This run uses the IHP SG13G2 PDK with a modified .lib file. The gates' delay, capacitance and power values were changed, so the results differ from those of the original IHP SG13G2. The other PDK files (.lef, .gds, wire RC) are unchanged.

<file path="src/rtl/imem_loader.sv">
`timescale 1ns/1ps
// imem_loader: assembles a big-endian byte stream into 32-bit instruction
// words, writes them sequentially into a small instruction store, and holds
// the CPU idle until a complete program image has been loaded.
module imem_loader #(
  parameter int ADDR_W = 5,
  parameter int DEPTH  = 32,
  parameter int DATA_W = 32
) (
  input  logic              clk,
  input  logic              reset,
  input  logic              start,
  input  logic [ADDR_W:0]   word_count,
  input  logic [7:0]        in_byte,
  input  logic              in_valid,
  output logic              in_ready,
  input  logic [ADDR_W-1:0] rd_addr,
  output logic [DATA_W-1:0] rd_data,
  output logic              busy,
  output logic              done,
  output logic              cpu_run,
  output logic              err,
  output logic [7:0]        checksum
);

  typedef enum logic [1:0] {
    S_IDLE = 2'd0,
    S_LOAD = 2'd1,
    S_DONE = 2'd2
  } state_t;

  localparam logic [ADDR_W:0] DepthW = (ADDR_W+1)'(DEPTH);
  localparam logic [ADDR_W:0] OneW   = (ADDR_W+1)'(1);

  state_t              state_q, state_d;
  logic [ADDR_W:0]     count_q, count_d;
  logic [ADDR_W:0]     words_q, words_d;
  logic [ADDR_W-1:0]   wr_addr_q, wr_addr_d;
  logic [1:0]          byte_idx_q, byte_idx_d;
  logic [23:0]         partial_q, partial_d;
  logic [7:0]          checksum_q, checksum_d;
  logic                err_q, err_d;

  logic                mem_we;
  logic [DATA_W-1:0]   mem_wdata;
  logic                count_legal;
  logic [ADDR_W:0]     words_next;

  logic [DATA_W-1:0]   mem_q [DEPTH];

  // A start request is legal only for a word count between 1 and the store depth.
  assign count_legal = (word_count != '0) && (word_count <= DepthW);
  assign words_next  = words_q + OneW;

  // Next-state, datapath and store-write decode for the loader.
  always_comb begin
    state_d    = state_q;
    count_d    = count_q;
    words_d    = words_q;
    wr_addr_d  = wr_addr_q;
    byte_idx_d = byte_idx_q;
    partial_d  = partial_q;
    checksum_d = checksum_q;
    err_d      = err_q;
    mem_we     = 1'b0;
    mem_wdata  = {partial_q, in_byte};

    case (state_q)
      S_IDLE, S_DONE: begin
        if (start) begin
          if (count_legal) begin
            state_d    = S_LOAD;
            count_d    = word_count;
            words_d    = '0;
            wr_addr_d  = '0;
            byte_idx_d = 2'd0;
            partial_d  = '0;
            checksum_d = 8'h00;
            err_d      = 1'b0;
          end else begin
            err_d = 1'b1;
          end
        end
      end

      S_LOAD: begin
        if (in_valid) begin
          checksum_d = checksum_q ^ in_byte;
          byte_idx_d = byte_idx_q + 2'd1;
          case (byte_idx_q)
            2'd0: partial_d[23:16] = in_byte;
            2'd1: partial_d[15:8]  = in_byte;
            2'd2: partial_d[7:0]   = in_byte;
            default: begin
              mem_we    = 1'b1;
              wr_addr_d = wr_addr_q + 1'b1;
              words_d   = words_next;
              if (words_next == count_q) begin
                state_d = S_DONE;
              end
            end
          endcase
        end
      end

      default: begin
        state_d = S_IDLE;
      end
    endcase
  end

  // Control and datapath registers; the store itself is deliberately not reset.
  always_ff @(posedge clk or negedge reset) begin
    if (!reset) begin
      state_q    <= S_IDLE;
      count_q    <= '0;
      words_q    <= '0;
      wr_addr_q  <= '0;
      byte_idx_q <= 2'd0;
      partial_q  <= '0;
      checksum_q <= 8'h00;
      err_q      <= 1'b0;
    end else begin
      state_q    <= state_d;
      count_q    <= count_d;
      words_q    <= words_d;
      wr_addr_q  <= wr_addr_d;
      byte_idx_q <= byte_idx_d;
      partial_q  <= partial_d;
      checksum_q <= checksum_d;
      err_q      <= err_d;
    end
  end

  // Instruction store write port; contents survive reset.
  always_ff @(posedge clk) begin
    if (mem_we) begin
      mem_q[wr_addr_q] <= mem_wdata;
    end
  end

  assign rd_data  = mem_q[rd_addr];
  assign in_ready = (state_q == S_LOAD);
  assign busy     = (state_q == S_LOAD);
  assign done     = (state_q == S_DONE);
  assign cpu_run  = (state_q == S_DONE);
  assign err      = err_q;
  assign checksum = checksum_q;

endmodule

</file>
<file path="config.mk">
export PLATFORM = ihp-sg13g2
export DESIGN_NAME = imem_loader
export DESIGN_NICKNAME = d
export VERILOG_FILES = /design/src/rtl/imem_loader.sv
export SDC_FILE = /design/constraint.sdc
export NUM_CORES = 1
export LEC_CHECK = 0
export BUFFER_PORTS_ARGS = -buffer_cell sg13g2_buf_2
export CORE_ASPECT_RATIO = 1.5
export CORE_UTILIZATION = 35
export DETAILED_ROUTE_END_ITERATION = 10
export LIB_FILES = /design/modified/sg13g2_stdcell_typ_1p20V_25C.lib
export PLACE_DENSITY_LB_ADDON = 0.3
export SYNTH_ARGS = -nofsm -noshare
export SYNTH_HDL_FRONTEND = slang
export SYNTH_SLANG_ARGS = --single-unit
</file>
<file path="constraint.sdc">
create_clock -name clk -period 3.6 [get_ports clk]
set_clock_uncertainty 0.1 [all_clocks]
set_input_delay 0.72 -clock clk [delete_from_list [all_inputs] [get_ports clk]]
set_output_delay 0.72 -clock clk [all_outputs]
set_load 0.02 [all_outputs]
</file>
<file path="ihp-sg13g2_excerpts/config.mk">
# From ihp-sg13g2/config.mk (excerpt)
# A value set with ?= is a default, which the design's own settings replace.
export DONT_USE_CELLS += \
sg13g2_lgcp_1 \
sg13g2_sighold \
sg13g2_slgcp_1 \
sg13g2_dfrbp_2
export IO_PLACER_V ?= Metal2
export IO_PLACER_H ?= Metal3
export CORE_MARGIN ?= 17.5
export PLACE_DENSITY ?= 0.65
export MIN_ROUTING_LAYER    ?= Metal2
export MAX_ROUTING_LAYER    ?= Metal5
</file>
<file path="ihp-sg13g2_excerpts/tech.lef">
# From ihp-sg13g2/lef/sg13g2_tech.lef (excerpt)
LAYER Metal1
  TYPE ROUTING ;
  DIRECTION HORIZONTAL ;
  PITCH 0.42 ;
  WIDTH 0.16 ;
END Metal1
LAYER Metal2
  TYPE ROUTING ;
  DIRECTION VERTICAL ;
  PITCH 0.48 ;
  WIDTH 0.20 ;
END Metal2
LAYER Metal3
  TYPE ROUTING ;
  DIRECTION HORIZONTAL ;
  PITCH 0.42 ;
  WIDTH 0.20 ;
END Metal3
LAYER Metal4
  TYPE ROUTING ;
  DIRECTION VERTICAL ;
  PITCH 0.48 ;
  WIDTH 0.20 ;
END Metal4
LAYER Metal5
  TYPE ROUTING ;
  DIRECTION HORIZONTAL ;
  PITCH 0.42 ;
  WIDTH 0.20 ;
END Metal5
# From ihp-sg13g2/lef/sg13g2_stdcell.lef (excerpt)
SITE CoreSite
  CLASS CORE ;
  SIZE 0.48 BY 3.78 ;
END CoreSite
</file>
<file path="ihp-sg13g2_excerpts/setRC.tcl">
# From ihp-sg13g2/setRC.tcl (excerpt)
# kohm/um and pF/um, for estimates until the routed wires are extracted.
set_layer_rc -layer Metal2 -resistance 2.53519E-03 -capacitance 1.69121E-04
set_layer_rc -layer Metal3 -resistance 1.54329E-03 -capacitance 1.82832E-04
set_layer_rc -layer Metal4 -resistance 6.31424E-04 -capacitance 1.66454E-04
set_layer_rc -layer Metal5 -resistance 6.84051E-04 -capacitance 8.57431E-05
set_wire_rc -signal -resistance 2.07259E-03 -capacitance 1.73072E-04
set_wire_rc -clock -resistance 2.48603E-03 -capacitance 1.44812E-04
</file>
<file path="ihp-sg13g2_excerpts/modified/cells.lib">
/* modified .lib: these are not the original PDK's values */
/* An excerpt, not the whole library; the values are the modified ones that the flow read. It holds,
   for a selection of cell families, the type with the most instances after synthesis (run 1). It
   also covers part of the worst setup path after synthesis (run 1). Some of that path's arcs have
   their delay table, with only the index points near the path's slews and loads. Of an arc's
   conditions, only those that set its delay on the path are kept. Further tables are examples, with
   their first few index points only. Other cells, attributes and tables are omitted. */
/* /design/modified/sg13g2_stdcell_typ_1p20V_25C.lib (modified) */
library (sg13g2_stdcell_typ_1p20V_25C) {
  delay_model : table_lookup;
  capacitive_load_unit (1,pf);
  leakage_power_unit : "1pW";
  time_unit : "1ns";
  voltage_unit : "1V";
  nom_voltage : 1.2;
  power_lut_template (POWER_7x7ds1) {
    variable_1 : input_transition_time;
    variable_2 : total_output_net_capacitance;
  }
  lu_table_template (TIMING_DELAY_7x7ds1) {
    variable_1 : input_net_transition;
    variable_2 : total_output_net_capacitance;
  }
  power_lut_template (passive_POWER_7x1ds1) {
    variable_1 : input_transition_time;
  }
  cell (sg13g2_a22oi_1) {
    area : 10.8486;
    cell_leakage_power : 238.848;
    pin (Y) {
      direction : "output";
      function : "!((A1*A2)+(B1*B2))";
      timing () {
        related_pin : "A1";
        timing_sense : negative_unate;
        timing_type : combinational;
        cell_rise (TIMING_DELAY_7x7ds1) {
          index_1 ("0.0186, 0.0966, 0.174");
          index_2 ("0.001, 0.0234");
          values ( \
            "0.0648904, 0.22266", \
            "0.0984336, 0.262627", \
            "0.118381, 0.295895" \
          );
        }
      }
    }
    pin (A1) {
      direction : "input";
      capacitance : 0.00471749;
    }
    pin (A2) {
      direction : "input";
      capacitance : 0.00470545;
    }
    pin (B1) {
      direction : "input";
      capacitance : 0.00461756;
    }
    pin (B2) {
      direction : "input";
      capacitance : 0.00458339;
    }
  }
  cell (sg13g2_and2_1) {
    area : 9.072;
    cell_leakage_power : 266.963;
    pin (X) {
      direction : "output";
      function : "(A*B)";
      timing () {
        related_pin : "A";
        timing_sense : positive_unate;
        timing_type : combinational;
        cell_rise (TIMING_DELAY_7x7ds1) {
          index_1 ("0.0186, 0.0966");
          index_2 ("0.001, 0.0234");
          values ( \
            "0.0609937, 0.124275", \
            "0.0906082, 0.154785" \
          );
        }
      }
    }
    pin (A) {
      direction : "input";
      capacitance : 0.0033816;
    }
    pin (B) {
      direction : "input";
      capacitance : 0.00337304;
    }
  }
  cell (sg13g2_buf_1) {
    area : 7.2576;
    cell_leakage_power : 123.555;
    pin (X) {
      direction : "output";
      function : "A";
      internal_power () {
        related_pin : "A";
        rise_power (POWER_7x7ds1) {
          index_1 ("0.0186, 0.0966");
          index_2 ("0.001, 0.0234, 0.039");
          values ( \
            "0.00634301, 0.00679811, 0.00678642", \
            "0.00604179, 0.00641481, 0.00650006" \
          );
        }
      }
    }
    pin (A) {
      direction : "input";
      capacitance : 0.002535;
    }
  }
  cell (sg13g2_buf_2) {
    area : 9.072;
    pin (X) {
      direction : "output";
      function : "A";
      timing () {
        related_pin : "A";
        timing_sense : positive_unate;
        timing_type : combinational;
        cell_rise (TIMING_DELAY_7x7ds1) {
          index_1 ("0.0186, 0.0966");
          index_2 ("0.001, 0.0468");
          values ( \
            "0.0913913, 0.205709", \
            "0.152419, 0.268498" \
          );
        }
      }
    }
    pin (A) {
      direction : "input";
      capacitance : 0.00293357;
    }
  }
  cell (sg13g2_buf_4) {
    area : 14.5152;
    pin (X) {
      direction : "output";
      function : "A";
      timing () {
        related_pin : "A";
        timing_sense : positive_unate;
        timing_type : combinational;
        cell_rise (TIMING_DELAY_7x7ds1) {
          index_1 ("0.0186, 0.0966, 0.174");
          index_2 ("0.001, 0.0936, 0.156");
          values ( \
            "0.115506, 0.238749, 0.310505", \
            "0.183476, 0.308647, 0.38003", \
            "0.231572, 0.360774, 0.431882" \
          );
        }
      }
    }
    pin (A) {
      direction : "input";
      capacitance : 0.00414641;
    }
  }
  cell (sg13g2_dfrbpq_1) {
    area : 48.9888;
    cell_leakage_power : 592.199;
    pin (Q) {
      direction : "output";
      function : "IQ";
      timing () {
        related_pin : "CLK";
        timing_sense : non_unate;
        timing_type : rising_edge;
        cell_rise (TIMING_DELAY_7x7ds1) {
          index_1 ("0.0186, 0.0966");
          index_2 ("0.001, 0.0234");
          values ( \
            "0.209458, 0.296885", \
            "0.259803, 0.348001" \
          );
        }
      }
    }
    pin (CLK) {
      direction : "input";
      capacitance : 0.00354519;
      internal_power () {
        rise_power (passive_POWER_7x1ds1) {
          index_1 ("0.0186, 0.0966, 0.174");
          values ( \
            "0.0115991, 0.0111935, 0.0112212" \
          );
        }
      }
    }
    pin (D) {
      direction : "input";
      capacitance : 0.00181711;
    }
    pin (RESET_B) {
      direction : "input";
      capacitance : 0.00651092;
    }
    ff (IQ,IQN) {
      clear : "RESET_B'";
      clocked_on : "CLK";
      next_state : "D";
    }
  }
  cell (sg13g2_inv_1) {
    area : 5.4432;
    cell_leakage_power : 88.8345;
    pin (Y) {
      direction : "output";
      function : "!(A)";
      timing () {
        related_pin : "A";
        timing_sense : negative_unate;
        timing_type : combinational;
        cell_rise (TIMING_DELAY_7x7ds1) {
          index_1 ("0.0186, 0.0966, 0.174");
          index_2 ("0.001, 0.0234");
          values ( \
            "0.0281736, 0.116309", \
            "0.0545718, 0.174509", \
            "0.0677592, 0.220611" \
          );
        }
      }
    }
    pin (A) {
      direction : "input";
      capacitance : 0.00392841;
    }
  }
  cell (sg13g2_mux2_1) {
    area : 18.144;
    cell_leakage_power : 529.629;
    pin (X) {
      direction : "output";
      function : "(!S*A0)+(S*A1)";
      timing () {
        related_pin : "A1";
        timing_sense : positive_unate;
        timing_type : combinational;
        cell_fall (TIMING_DELAY_7x7ds1) {
          index_1 ("0.0186, 0.0966, 0.174");
          index_2 ("0.001, 0.0234, 0.039");
          values ( \
            "0.0911739, 0.161462, 0.196728", \
            "0.120955, 0.192171, 0.22762", \
            "0.143537, 0.216751, 0.252459" \
          );
        }
      }
      internal_power () {
        related_pin : "S";
        rise_power (POWER_7x7ds1) {
          index_1 ("0.0186, 0.0966");
          index_2 ("0.001, 0.0234, 0.039");
          values ( \
            "0.0107106, 0.0111597, 0.0111921", \
            "0.0106028, 0.0110291, 0.0110981" \
          );
        }
      }
    }
    pin (A0) {
      direction : "input";
      capacitance : 0.00372594;
    }
    pin (A1) {
      direction : "input";
      capacitance : 0.00386538;
    }
    pin (S) {
      direction : "input";
      capacitance : 0.00676742;
    }
  }
  cell (sg13g2_mux4_1) {
    area : 38.1024;
    pin (X) {
      direction : "output";
      function : "(A0*(!S0*!S1))+(A1*(S0*!S1))+(A2*(!S0*S1))+(A3*(S0*S1))";
      timing () {
        related_pin : "A1";
        timing_sense : positive_unate;
        timing_type : combinational;
        cell_fall (TIMING_DELAY_7x7ds1) {
          index_1 ("0.0186, 0.0966, 0.174");
          index_2 ("0.001, 0.0234");
          values ( \
            "0.152077, 0.226843", \
            "0.180796, 0.255625", \
            "0.20369, 0.279069" \
          );
        }
      }
      timing () {
        related_pin : "S0";
        timing_sense : negative_unate;
        timing_type : combinational;
        when : "(A2 * !A3 * S1)";
        cell_fall (TIMING_DELAY_7x7ds1) {
          index_1 ("0.174, 0.3294");
          index_2 ("0.001, 0.0234");
          values ( \
            "0.244104, 0.319976", \
            "0.279037, 0.35473" \
          );
        }
      }
    }
    pin (A0) {
      direction : "input";
      capacitance : 0.00372842;
    }
    pin (A1) {
      direction : "input";
      capacitance : 0.00369805;
    }
    pin (A2) {
      direction : "input";
      capacitance : 0.00372661;
    }
    pin (A3) {
      direction : "input";
      capacitance : 0.00380937;
    }
    pin (S0) {
      direction : "input";
      capacitance : 0.0110534;
    }
    pin (S1) {
      direction : "input";
      capacitance : 0.00672419;
    }
  }
  cell (sg13g2_nand2_1) {
    area : 7.2576;
    cell_leakage_power : 112.119;
    pin (Y) {
      direction : "output";
      function : "!(A*B)";
      timing () {
        related_pin : "A";
        timing_sense : negative_unate;
        timing_type : combinational;
        cell_rise (TIMING_DELAY_7x7ds1) {
          index_1 ("0.0186, 0.0966, 0.174");
          index_2 ("0.001, 0.0234");
          values ( \
            "0.0215821, 0.0825173", \
            "0.0415203, 0.123037", \
            "0.0514703, 0.155143" \
          );
        }
      }
    }
    pin (A) {
      direction : "input";
      capacitance : 0.00346312;
    }
    pin (B) {
      direction : "input";
      capacitance : 0.00357374;
    }
  }
  cell (sg13g2_nor2_2) {
    area : 10.8864;
    cell_leakage_power : 220.595;
    pin (Y) {
      direction : "output";
      function : "!(A+B)";
      timing () {
        related_pin : "A";
        timing_sense : negative_unate;
        timing_type : combinational;
        cell_rise (TIMING_DELAY_7x7ds1) {
          index_1 ("0.0186, 0.0966");
          index_2 ("0.001, 0.0234");
          values ( \
            "0.0492433, 0.132754", \
            "0.0784101, 0.171122" \
          );
        }
      }
    }
    pin (A) {
      direction : "input";
      capacitance : 0.00626759;
    }
    pin (B) {
      direction : "input";
      capacitance : 0.00605267;
    }
  }
  cell (sg13g2_o21ai_1) {
    area : 9.072;
    cell_leakage_power : 254.546;
    pin (Y) {
      direction : "output";
      function : "!((A1+A2)*B1)";
      timing () {
        related_pin : "A1";
        timing_sense : negative_unate;
        timing_type : combinational;
        cell_rise (TIMING_DELAY_7x7ds1) {
          index_1 ("0.0186, 0.0966");
          index_2 ("0.001, 0.0234");
          values ( \
            "0.0574837, 0.192319", \
            "0.0819995, 0.220188" \
          );
        }
      }
    }
    pin (A1) {
      direction : "input";
      capacitance : 0.00492246;
    }
    pin (A2) {
      direction : "input";
      capacitance : 0.00487728;
    }
    pin (B1) {
      direction : "input";
      capacitance : 0.00468606;
    }
  }
  cell (sg13g2_or2_1) {
    area : 9.072;
    cell_leakage_power : 276.897;
    pin (X) {
      direction : "output";
      function : "(A+B)";
      timing () {
        related_pin : "A";
        timing_sense : positive_unate;
        timing_type : combinational;
        cell_rise (TIMING_DELAY_7x7ds1) {
          index_1 ("0.0186, 0.0966, 0.174");
          index_2 ("0.001, 0.0234");
          values ( \
            "0.076095, 0.16516", \
            "0.126266, 0.216038", \
            "0.158621, 0.249566" \
          );
        }
      }
    }
    pin (A) {
      direction : "input";
      capacitance : 0.00261688;
    }
    pin (B) {
      direction : "input";
      capacitance : 0.00243495;
    }
  }
  cell (sg13g2_tiehi) {
    area : 7.2576;
    cell_leakage_power : 84.1958;
    pin (L_HI) {
      direction : "output";
      function : "1";
    }
  }
  cell (sg13g2_xor2_1) {
    area : 14.5152;
    cell_leakage_power : 306.796;
    pin (X) {
      direction : "output";
      function : "(A^B)";
      timing () {
        related_pin : "A";
        timing_sense : non_unate;
        timing_type : combinational;
        cell_rise (TIMING_DELAY_7x7ds1) {
          index_1 ("0.0186, 0.0966, 0.174");
          index_2 ("0.001, 0.0234");
          values ( \
            "0.0528536, 0.1716", \
            "0.0786056, 0.20139", \
            "0.094365, 0.226467" \
          );
        }
      }
    }
    pin (A) {
      direction : "input";
      capacitance : 0.00838809;
    }
    pin (B) {
      direction : "input";
      capacitance : 0.00749799;
    }
  }
}
</file>
# results with the modified .lib
The excerpt's cells in the synthesized netlist (run 1)
{"lib_cell": "mux2_1", "n": 1081, "area_um2": 19613.7}
{"lib_cell": "dfrbpq_1", "n": 1078, "area_um2": 52809.9}
{"lib_cell": "mux4_1", "n": 304, "area_um2": 11583.1}
{"lib_cell": "buf_1", "n": 181, "area_um2": 1313.6}
{"lib_cell": "buf_2", "n": 57, "area_um2": 517.1}
{"lib_cell": "nand2_1", "n": 55, "area_um2": 399.2}
{"lib_cell": "o21ai_1", "n": 43, "area_um2": 390.1}
{"lib_cell": "buf_4", "n": 37, "area_um2": 537.1}
{"lib_cell": "nor2_2", "n": 25, "area_um2": 272.2}
{"lib_cell": "a22oi_1", "n": 16, "area_um2": 173.6}
{"lib_cell": "xor2_1", "n": 9, "area_um2": 130.6}
{"lib_cell": "inv_1", "n": 8, "area_um2": 43.5}
{"lib_cell": "and2_1", "n": 5, "area_um2": 45.4}
{"lib_cell": "or2_1", "n": 3, "area_um2": 27.2}
{"lib_cell": "tiehi", "n": 1, "area_um2": 7.3}
{"lib_cell": "other types (24)", "n": 240, "area_um2": 4893.4}
{"lib_cell": "all cells", "n": 3143, "area_um2": 92757.0}

Slew, load and delay along the worst setup path after synthesis (run 1)
No wires, ideal clock.
{"block": "synth_path_start", "kind": "input to output", "input_arrival_ns": 0.7200}
{"lib_cell": "buf_2", "arc": "A->X", "edge_in_out": "rise->rise", "input_slew_ns": 0.0000, "output_load_pF": 0.0103, "cell_delay_ns": 0.0999, "t_out_ns": 0.8199}
{"lib_cell": "buf_4", "arc": "A->X", "edge_in_out": "rise->rise", "input_slew_ns": 0.0526, "output_load_pF": 0.0236, "cell_delay_ns": 0.1753, "t_out_ns": 0.9952}
{"lib_cell": "buf_4", "arc": "A->X", "edge_in_out": "rise->rise", "input_slew_ns": 0.0681, "output_load_pF": 0.0907, "cell_delay_ns": 0.2791, "t_out_ns": 1.2744}
{"lib_cell": "buf_4", "arc": "A->X", "edge_in_out": "rise->rise", "input_slew_ns": 0.1704, "output_load_pF": 0.1317, "cell_delay_ns": 0.4018, "t_out_ns": 1.6762}
{"lib_cell": "mux4_1", "arc": "S0->X", "edge_in_out": "rise->fall", "input_slew_ns": 0.2385, "output_load_pF": 0.0036, "cell_delay_ns": 0.2675, "t_out_ns": 1.9438}
{"lib_cell": "mux4_1", "arc": "A1->X", "edge_in_out": "fall->fall", "input_slew_ns": 0.0473, "output_load_pF": 0.0038, "cell_delay_ns": 0.1720, "t_out_ns": 2.1158}
{"lib_cell": "mux2_1", "arc": "A1->X", "edge_in_out": "fall->fall", "input_slew_ns": 0.0575, "output_load_pF": 0.0200, "cell_delay_ns": 0.1660, "t_out_ns": 2.2818}
{"block": "synth_capture", "arrival_ns": 2.2818, "t_required_ns": 2.7800, "setup_slack_ns": 0.4982}

# results with the modified .lib
==> impl_metrics.py, run 1 <==
metrics = {
    "worst_setup_path": {
        "reg2reg_depth": 6,
        "cp-end-kind": "output pin",
        "cp.buffers_inverters": 6,
        "reg2reg_to": "mem_q[5][6]$_DFFE_PP_",
        "slowest_stage": "buf_4",
        "crit_path_frequent_cell": "buf_8",
        "cpPeakStageDelay_ps": 260,
        "path_class": "input pin to output pin",
        "crit_chain": "buf_4, buf_16, buf_8, buf_8, buf_8, mux4_1, mux4_1, mux2_1, buf_2",
        "cp.arrival_ps": 2620,
        "cp_top_family": "buffers and inverters",
        "r2r_setup_slack_ps": 550,
        "cp.required_ps": 2780,
        "startpoint_type": "input pin",
        "r2r_start": "wr_addr_q[2]$_DFFE_PN0P_",
        "cp_max_fo": 8,
    },
    "yosys": {
        "synth_area_leaders": "dfrbpq_1, mux2_1, mux4_1",
        "synth_top_area_frac": 0.5693,
        "ys_ff_latch": 1078,
        "synthCells": 3143,
        "yosysSeqAreaShare": 0.5693,
        "syn_area_sq_mm": 0.09276,
        "yosysWarnings": 1,
        "syn_area_per_cell_sq_um": 29.51,
        "synth_cell_types": 39,
        "synth_top_flop_cell": "dfrbpq_1",
        "yosysTopAreaCell": "dfrbpq_1",
    },
    "global_route": {
        "grt_pass1_vias": 30600,
        "grt_pass1_wl_mm": 269.7,
        "antenna_found_initial": 5,
        "overflow": 0,
        "grt_use_total": 0.08016,
        "grt_max_degree": 17,
    },
    "power_and_ir_drop": {
        "peakVddDrop_mv": 13.96,
        "seqPwrFrac": 0.536,
        "p_sw_frac": 0.1864,
        "p_leak_nw": 15080,
        "p_per_area_mw_per_mm2": 311.7,
        "p_sw_mw": 6.367,
        "p_int_mw": 27.77,
        "power_frac_comb": 0.086,
        "power_frac_clock": 0.378,
    },
    "min_path": {
        "hold_path.startpoint": "word_count[5]",
        "whs_path_depth": 2,
        "worstHoldPathType": "input pin to flop",
        "hold_end": "count_q[5]$_DFFE_PN0P_",
    },
    "route": {
        "wl_per_cell_microns": 41.71,
        "drtIter0Drc": 1201,
        "post-route-drc-count": 0,
        "antenna_left": 0,
        "drt_wl_total_mm": 190.0,
        "num_vias": 28180,
        "viasPerCell": 6.187,
        "dr.pass1.iters": 4,
    },
    "die": {
        "die_area_sq_mm": 0.3030,
        "rows": 166,
        "die_h_microns": 665.5,
        "start_util": 0.3520,
        "io_pins": 68,
        "die_w_microns": 455.3,
        "core_area_sq_mm": 0.2635,
        "taps": 0,
    },
    "layout": {
        "stdcell_area_sq_mm": 0.1096,
        "final_nets": 4572,
        "drive_gt1_frac": 0.1216,
        "layout_common_cells": "mux2_1, dfrbpq_1, tiehi, mux4_1, buf_1",
        "mostFrequentLayoutCell": "mux2_1",
        "n_antenna_cell": 0,
        "area_delta_synth_final_pct": 18.16,
    },
    "outcome": {
        "violations": "max-fanout violations",
        "status": "complete, but fails checks",
    },
    "timing": {
        "fin_worst_hold_slack_ps": 137.1,
        "fin_crit_ps": 3439,
        "rsz0062_at_grt": "no",
        "hold_violations": 0,
        "setup_viol": 0,
        "fin_crit_sh": 0.9552,
        "drv_slew": 0,
        "slew_headroom": 0.5200,
        "worstMarginPinSlew_ps": 1204,
        "max_freq_mhz": 290.8,
        "fin_setup_tns_ps": 0,
        "drv_fanout": 1,
    },
    "clock_tree": {
        "cts_tree": "built",
        "cts-buffers-inserted": 184,
        "path_clk_slew_ps": 40,
        "htree_levels": 5,
        "cts_root_buf": "buf_16",
        "cts_setup_buffers": 0,
        "clk_latency_ps": 780,
        "clock_sinks": 1078,
        "clock_path_buffers": 4,
    },
    "placed_design": {
        "post_dp_cell_area_sq_mm": 0.1008,
        "portBuffers": 67,
        "place_hpwl_mm": 139.3,
        "finalWeightedCongestion": 0.4648,
    },
    "job": {
        "max_cap_viol_count": 0,
    },
}
[metal layers]
layer / global-route usage / routed length, microns / part of all wire / up-vias
Metal1: - / - / - / 14560
Metal2: 0.2048 / 107500 / 0.57 / 13360
Metal3: 0.1226 / 79990 / 0.42 / 261
Metal4: 0.0008589 / 2476 / 0.013 / 4
Metal5: 0 / 43 / 0.00023 / -
[logic make-up after synthesis]
| kind of cell | Yosys count | synth area share |
|---|---|---|
| AO/OA/AOI/OAI | 76 | 0.008033 |
| multiplexers | 1385 | 0.3363 |
| AND/OR/NAND/NOR | 189 | 0.01856 |
| XOR/XNOR | 11 | 0.001721 |
| buffers and inverters | 403 | 0.06594 |
| other | 1 | 0.00007824 |
| flip-flops | 1078 | 0.5693 |
[flip-flops by register name (all words and copies together) (netlist names)]
register,flops
words_q,6
wr_addr_q,5
partial_q,24
checksum,8
count_q,6
byte_idx_q,2
err,1
state_q,2
mem_q,1024
[what timing repair did]
| item | in CTS | in global routing |
|---|---|---|
| hold endpoints to repair | 4 | 0 |
| setup endpoints to repair | 20 | 3 |
| hold buffers | 4 | 0 |
| gates resized for setup | 9 | 3 |
[metrics by stage]
step                      setup WS [ps]    util  total power, mW  instances
after floorplan                   498.2       -            20.76       4166
after global placement           -103.2  0.3823            21.43       4356
after detailed placement          -1389  0.3824            21.47       4360
after CTS                         10.67  0.4157            34.22       4555
after global routing              18.38  0.4159            34.96       4555
final                             161.3  0.4159            34.16       4555
[power by group through the flow]
stage / clock network, mW / registers (mW) / logic (mW)
global placement: 0 / 18.5 / 2.90
global route: 13.4 / 18.3 / 3.17
CTS: 13.0 / 18.3 / 2.94
detailed placement: 0 / 18.5 / 2.92
floorplan: 0 / 18.3 / 2.50
finish: 12.9 / 18.3 / 2.94
[area by class of cell]
class | count | area [sq um]
clock buffer | 191 | 8664
clock inverter | 1 | 7.258
fill | 14940 | 153900
inverter | 10 | 72.58
multi-input combinational | 1661 | 33830
sequential | 1078 | 52810
tie | 1024 | 7432
timing repair buffer | 590 | 6786
[cells in the mapped netlist (11+ instances only)]
cell / count
buf_16: 41
mux4_1: 304
o21ai_1: 43
a22oi_1: 16
buf_1: 181
dfrbpq_1: 1078
nor2_2: 25
buf_2: 57
buf_4: 37
nand3_1: 34
nand2_1: 55
mux2_1: 1081
a21oi_1: 11
nor2_1: 22
buf_8: 77
[how the worst max path moves through the flow]
| stage | from | endpoint | slack, ps | cells past startpoint |
|---|---|---|---|---|
| final | rd_addr[0] | rd_data[1] | 160 | 9 |
| after CTS | rd_addr[0] | rd_data[28] | 10 | 9 |
| after detailed placement | rd_addr[2] | rd_data[23] | -1390 | 10 |
| after floorplan | rd_addr[2] | rd_data[21] | 500 | 7 |
| after global routing | rd_addr[0] | rd_data[0] | 20 | 8 |
| after global placement | rd_addr[0] | rd_data[0] | -100 | 8 |
No activity file was read; power rests on OpenSTA's default activity.
==> inputs of run 2 (changes only) <==
--- a/config.mk
+++ b/config.mk
@@ -8,6 +8,7 @@
 export BUFFER_PORTS_ARGS = -buffer_cell sg13g2_buf_2
 export CORE_ASPECT_RATIO = 1.5
 export CORE_UTILIZATION = 35
+export CTS_BUF_LIST = sg13g2_buf_2 sg13g2_buf_4 sg13g2_buf_8
 export DETAILED_ROUTE_END_ITERATION = 10
 export LIB_FILES = /design/modified/sg13g2_stdcell_typ_1p20V_25C.lib
 export PLACE_DENSITY_LB_ADDON = 0.3
# results with the modified .lib
==> run 2 against run 1 <==
The flow still finishes with violations (max-fanout violations); cell count is 0.15% higher; first-iteration DRC count is 4.4% higher; utilization is 1.5 points lower; sequential cell count stayed put; sequential share of layout area is 1.8 points higher; total power is 15% lower; largest power group unchanged; highest routed layer unchanged.
==> impl_metrics.py, run 2 (synthesis gave the netlist of run 1 again) <==
metrics = {
    "die": {
        "core_area_sq_mm": 0.2635,
        "io_pins": 68,
        "die_area_sq_mm": 0.3030,
        "start_util": 0.3520,
        "die_w_microns": 455.3,
        "rows": 166,
        "taps": 0,
        "die_h_microns": 665.5,
    },
    "route": {
        "viasPerCell": 6.164,
        "drtIter0Drc": 1254,
        "post-route-drc-count": 0,
        "wl_per_cell_microns": 41.61,
        "drt_wl_total_mm": 189.8,
        "num_vias": 28120,
        "antenna_left": 0,
        "dr.pass1.iters": 5,
    },
    "outcome": {
        "violations": "max-fanout violations",
        "status": "complete, but fails checks",
    },
    "worst_setup_path": {
        "path_class": "input pin to output pin",
        "startpoint_type": "input pin",
        "r2r_setup_slack_ps": 470,
        "r2r_start": "wr_addr_q[2]$_DFFE_PN0P_",
        "cp-end-kind": "output pin",
        "slowest_stage": "buf_4",
        "cpPeakStageDelay_ps": 260,
        "cp.buffers_inverters": 6,
        "crit_chain": "buf_4, buf_16, buf_8, buf_8, buf_8, mux4_1, mux4_1, mux2_1, buf_2",
        "cp_top_family": "buffers and inverters",
        "reg2reg_to": "mem_q[5][13]$_DFFE_PP_",
        "reg2reg_depth": 6,
        "cp.arrival_ps": 2610,
        "cp_max_fo": 8,
        "crit_path_frequent_cell": "buf_8",
        "cp.required_ps": 2780,
    },
    "timing": {
        "drv_fanout": 1,
        "max_freq_mhz": 291.4,
        "worstMarginPinSlew_ps": 1265,
        "fin_crit_sh": 0.9533,
        "hold_violations": 0,
        "finalWorstSetupSlack_ps": 168.1,
        "fin_crit_ps": 3432,
        "fin_worst_hold_slack_ps": 143.7,
        "drv_slew": 0,
        "rsz0062_at_grt": "no",
        "setup_viol": 0,
        "slew_headroom": 0.4954,
    },
    "min_path": {
        "hold_end": "mem_q[9][6]$_DFFE_PP_",
        "whs_path_depth": 2,
        "hold_path.startpoint": "in_byte[6]",
        "worstHoldPathType": "input pin to flop",
    },
    "power_and_ir_drop": {
        "peakVddDrop_mv": 10.67,
        "p_per_area_mw_per_mm2": 276.0,
        "seqPwrFrac": 0.625,
        "p_total_mw": 29.13,
        "p_sw_mw": 5.633,
        "power_frac_clock": 0.274,
        "p_int_mw": 23.48,
        "p_sw_frac": 0.1934,
        "p_leak_nw": 15280,
        "power_frac_comb": 0.101,
    },
    "clock_tree": {
        "path_clk_slew_ps": 60,
        "cts_tree": "built",
        "clock_path_buffers": 4,
        "clock_sinks": 1078,
        "htree_levels": 5,
        "cts-buffers-inserted": 184,
        "cts_root_buf": "buf_8",
        "clk_latency_ps": 890,
    },
    "layout": {
        "fillCellCount": 15310,
        "area_delta_synth_final_pct": 13.80,
        "final_nets": 4579,
        "n_antenna_cell": 0,
        "stdcell_area_sq_mm": 0.1056,
        "layout_common_cells": "mux2_1, dfrbpq_1, tiehi, mux4_1, buf_8",
        "drive_gt1_frac": 0.1214,
        "multiInputGateArea_sq_mm": 0.03383,
        "mostFrequentLayoutCell": "mux2_1",
        "utilization": 0.4005,
        "top_register": "mem_q",
        "largest_register_ff_count": 1024,
        "seq_area_sq_mm": 0.05281,
    },
    "placed_design": {
        "place_hpwl_mm": 139.3,
        "finalWeightedCongestion": 0.4648,
        "post_dp_cell_area_sq_mm": 0.1008,
        "portBuffers": 67,
        "pre_cts_ws_ps": -1389,
    },
    "global_route": {
        "grt_use_total": 0.07997,
        "grt_pass1_wl_mm": 269.1,
        "grt_max_degree": 17,
        "grt_pass1_vias": 30580,
        "overflow": 0,
        "antenna_found_initial": 5,
    },
    "job": {
        "max_cap_viol_count": 0,
    },
}
==> run 2: changes by cell type in the layout (fill, tap and decap cells not counted) <==
cell	delta
buf_16	-191
buf_8	+191
dlygate4sd3_1	+7
==> run 2: what timing repair did <==
| item | CTS | global route |
|---|---|---|
| hold endpoints to repair | 14 | 0 |
| setup endpoints to repair | 20 | 4 |
| hold buffers | 11 | 0 |
| setup buffers | 0 | 0 |
| resized for setup | 9 | 3 |
==> run 2: layout make-up <==
type | count | area share
repair buffers | 597 | 0.06537
flip-flops and latches | 1078 | 0.5003
clock buffers | 191 | 0.04268
tie cells | 1024 | 0.07041
inverters | 10 | 0.0006876
clock inverters | 1 | 0.00006876
multi-input cells | 1661 | 0.3205
==> run 2: how the worst max path moves through the flow <==
stage	startpoint	end	slack, ps	cells past startpoint
after floorplan	rd_addr[2]	rd_data[21]	500	7
after global placement	rd_addr[0]	rd_data[0]	-100	8
after detailed placement	rd_addr[2]	rd_data[23]	-1390	10
after CTS	rd_addr[0]	rd_data[28]	10	9
after global routing	rd_addr[0]	rd_data[0]	20	8
final	rd_addr[0]	rd_data[6]	170	9
==> run 2: stage by stage <==
stage | TNS (ps) | cells
2_1_floorplan | 0 | 4166
3_3_place_gp | -536.3 | 4356
3_5_place_dp | -11320 | 4360
4_1_cts | 0 | 4562
5_1_grt | 0 | 4562
6_report | 0 | 4562
==> run 2: power by group through the flow <==
stage	Sequential (mW)	Combinational (mW)	Clock (mW)
2_1_floorplan	18.3	2.50	0
3_3_place_gp	18.5	2.90	0
3_5_place_dp	18.5	2.92	0
4_1_cts	18.2	2.94	8.03
5_1_grt	18.2	3.17	8.49
6_report	18.2	2.95	7.97
==> run 2: per-layer routing <==
layer   routed length [microns]  global-route usage  up-vias
Metal1                        -                   -    14560
Metal2                   107600              0.2044    13320
Metal3                    79940              0.1224      239
Metal4                     2270           0.0006544        4
Metal5                       20                   0        -
==> run 2: worst reg2reg max path, stage delays in order (launching register included) <==
cell,delay (ps)
dfrbpq_1,350
buf_1,310
nor2b_1,300
and2_1,180
nand3_1,1000
buf_4,560
mux2_1,180
==> inputs of run 3 (changes only) <==
--- a/config.mk
+++ b/config.mk
@@ -5,6 +5,7 @@
 export SDC_FILE = /design/constraint.sdc
 export NUM_CORES = 1
 export LEC_CHECK = 0
+export ABC_AREA = 1
 export BUFFER_PORTS_ARGS = -buffer_cell sg13g2_buf_2
 export CORE_ASPECT_RATIO = 1.5
 export CORE_UTILIZATION = 35
# results with the modified .lib
==> run 3 against run 2 <==
The flow still finishes with violations (max-fanout violations); clock power grew 0.6%; global-route usage rose by 1.5 points; register-to-register slack better by 150 ps; first-iteration DRC count is 130% higher; cell count grew 70%; die area up 6.2%; utilization up 0.33 points; critical endpoint is now rd_data[16]; largest power group unchanged.
==> impl_metrics.py, run 3 <==
metrics = {
    "outcome": {
        "status": "complete, but fails checks",
        "violations": "max-fanout violations",
    },
    "yosys": {
        "yosysTopAreaCell": "dfrbpq_1",
        "yosysMostFrequentCell": "o21ai_1",
        "synth_xor_area_frac": 0.002348,
        "synth_common_cells": "o21ai_1, nand2_1, dfrbpq_1",
        "synth_comb_area_leader": "compound AO/OA/AOI/OAI gates",
        "synth_top_area_frac": 0.5339,
        "synthCells": 5980,
        "synth_top_flop_cell": "dfrbpq_1",
        "syn_area_sq_mm": 0.09891,
        "synth_area_leaders": "dfrbpq_1, o21ai_1, nand2_1",
        "syn_area_per_cell_sq_um": 16.54,
        "yosysWarnings": 1,
        "yosys.area_share.simple": 0.1681,
        "synth_cell_types": 33,
        "synth-compound-area-share": 0.1717,
        "yosys-mux-area-fraction": 0.003302,
        "yosysSeqAreaShare": 0.5339,
        "ys_ff_latch": 1078,
    },
    "placed_design": {
        "portBuffers": 67,
        "place_inst": 7523,
        "finalWeightedCongestion": 0.4640,
        "place_hpwl_mm": 185.8,
    },
    "worst_setup_path": {
        "cp.arrival_ps": 2640,
        "cp_max_fo": 8,
        "cp.required_ps": 2780,
        "r2r_setup_slack_ps": 620,
        "cp-end-kind": "output pin",
        "reg2reg_depth": 8,
        "path_class": "input pin to output pin",
        "startpoint_type": "input pin",
    },
    "min_path": {
        "whs_path_depth": 3,
        "worstHoldPathType": "input pin to flop",
    },
    "layout": {
        "layout_common_cells": "o21ai_1, nand2_1, dfrbpq_1, tiehi, buf_1",
        "top_register": "mem_q",
        "final_nets": 7742,
        "area_delta_synth_final_pct": 14.38,
        "seq_area_sq_mm": 0.05281,
        "fillCellCount": 17650,
        "mostFrequentLayoutCell": "o21ai_1",
        "drive_gt1_frac": 0.09631,
        "largest_register_ff_count": 1024,
        "multiInputGateArea_sq_mm": 0.03419,
        "layout.cells.non_filler": 7736,
    },
    "timing": {
        "slew_headroom": 0.7028,
        "drv_fanout": 3,
        "fin_setup_tns_ps": 0,
        "setup_viol": 0,
        "fin_crit_sh": 0.9611,
        "worstMarginPinSlew_ps": 745.3,
        "max_freq_mhz": 289.0,
        "fin_crit_ps": 3460,
        "drv_slew": 0,
        "hold_violations": 0,
    },
    "clock_tree": {
        "clock_sinks": 1078,
        "htree_levels": 5,
        "cts_root_buf": "buf_8",
        "path_clk_slew_ps": 60,
        "clock_path_buffers": 4,
        "cts-buffers-inserted": 184,
        "clk_latency_ps": 910,
        "cts_tree": "built",
    },
    "die": {
        "die_h_microns": 686.1,
        "die_w_microns": 469.0,
        "taps": 0,
        "start_util": 0.3530,
        "io_pins": 68,
        "core_area_sq_mm": 0.2802,
        "die_area_sq_mm": 0.3218,
        "rows": 171,
    },
    "route": {
        "wl_per_cell_microns": 31.21,
        "viasPerCell": 5.962,
        "drtIter0Drc": 2845,
        "drt_wl_total_mm": 241.4,
        "antenna_left": 0,
        "num_vias": 46120,
        "post-route-drc-count": 0,
        "dr.pass1.iters": 5,
    },
    "global_route": {
        "overflow": 0,
        "grt_use_total": 0.09503,
        "grt_pass1_vias": 44370,
        "antenna_found_initial": 8,
        "grt_pass1_wl_mm": 348.0,
        "grt_max_degree": 17,
    },
    "power_and_ir_drop": {
        "peakVddDrop_mv": 9.142,
        "p_per_area_mw_per_mm2": 260.2,
        "p_leak_nw": 15690,
    },
    "job": {
        "max_cap_viol_count": 0,
    },
}
[run 3: final cells by class]
| type | instances | share of cell area |
|---|---|---|
| flip-flops and latches | 1078 | 0.4668 |
| repair buffers | 1105 | 0.1092 |
| diodes | 11 | 0.0005293 |
| multi-input cells | 4009 | 0.3022 |
| inverters | 317 | 0.01567 |
| clock buffers | 191 | 0.03982 |
| tie cells | 1024 | 0.06569 |
| clock inverters | 1 | 0.00006415 |
[run 3: repair_timing]
action	CTS	global route
hold buffers	8	0
pin swaps	1	3
setup buffers	0	2
endpoints found under the hold margin	8	0
gates resized for setup	54	32
endpoints found under the setup margin	32	28
[run 3: cells by family after synthesis]
kind of cell	after synthesis
flip-flops	1078
AND/OR/NAND/NOR	2110
multiplexers	18
AO/OA/AOI/OAI	1865
buffers and inverters	892
other	1
XOR/XNOR	16
[run 3: metal layers]
metal   vias to the layer above  track usage  wire (microns)
Metal1                    23220            -               -
Metal5                        -            0              87
Metal3                     1268       0.1391           97520
Metal2                    21630       0.2481          132000
Metal4                        9     0.003290           11850
[run 3: power breakdown]
group	switching, mW	internal [mW]	total, mW
clock network	3.67	4.33	8.02
logic	2.41	1.24	3.64
registers	0.202	17.6	17.8
[run 3: path summary, 6_finish.rpt]
path | start | end
setup / recovery | rd_addr[2] | rd_data[16]
hold / removal | in_byte[6] | mem_q[3][6]$_DFFE_PP_
setup reg to reg | state_q[0]$_DFFE_PN0P_ | mem_q[13][6]$_DFFE_PP_
hold reg to reg | mem_q[0][11]$_DFFE_PP_ | mem_q[0][11]$_DFFE_PP_
max in group asynchronous | reset | partial_q[1]$_DFFE_PN0P_
min in group asynchronous | reset | checksum[4]$_DFFE_PN0P_
[run 3: through the flow]
stage	area [sq um]	setup slack (ps)	utilization	hold WS, ps	power [mW]
5_1_grt	113100	-5.296	0.4036	10.10	30.23
3_5_place_dp	107800	-985.4	0.3849	255.3	21.68
2_1_floorplan	106300	771.7	-	239.3	20.57
3_3_place_gp	107800	-320.2	0.3848	251.5	21.65
4_1_cts	112900	-55.78	0.4028	85.79	29.45
6_report	113100	140.1	0.4038	208.1	29.43
[run 3: worst max-delay path, stage by stage]
cell and delay (ps):
buf_8 130, buf_2 190, buf_2 200, buf_4 260, buf_2 200, a21oi_1 100, o21ai_1 60, a21oi_1 110
nand3b_1 130, nand3_1 80, o21ai_1 190, buf_2 270
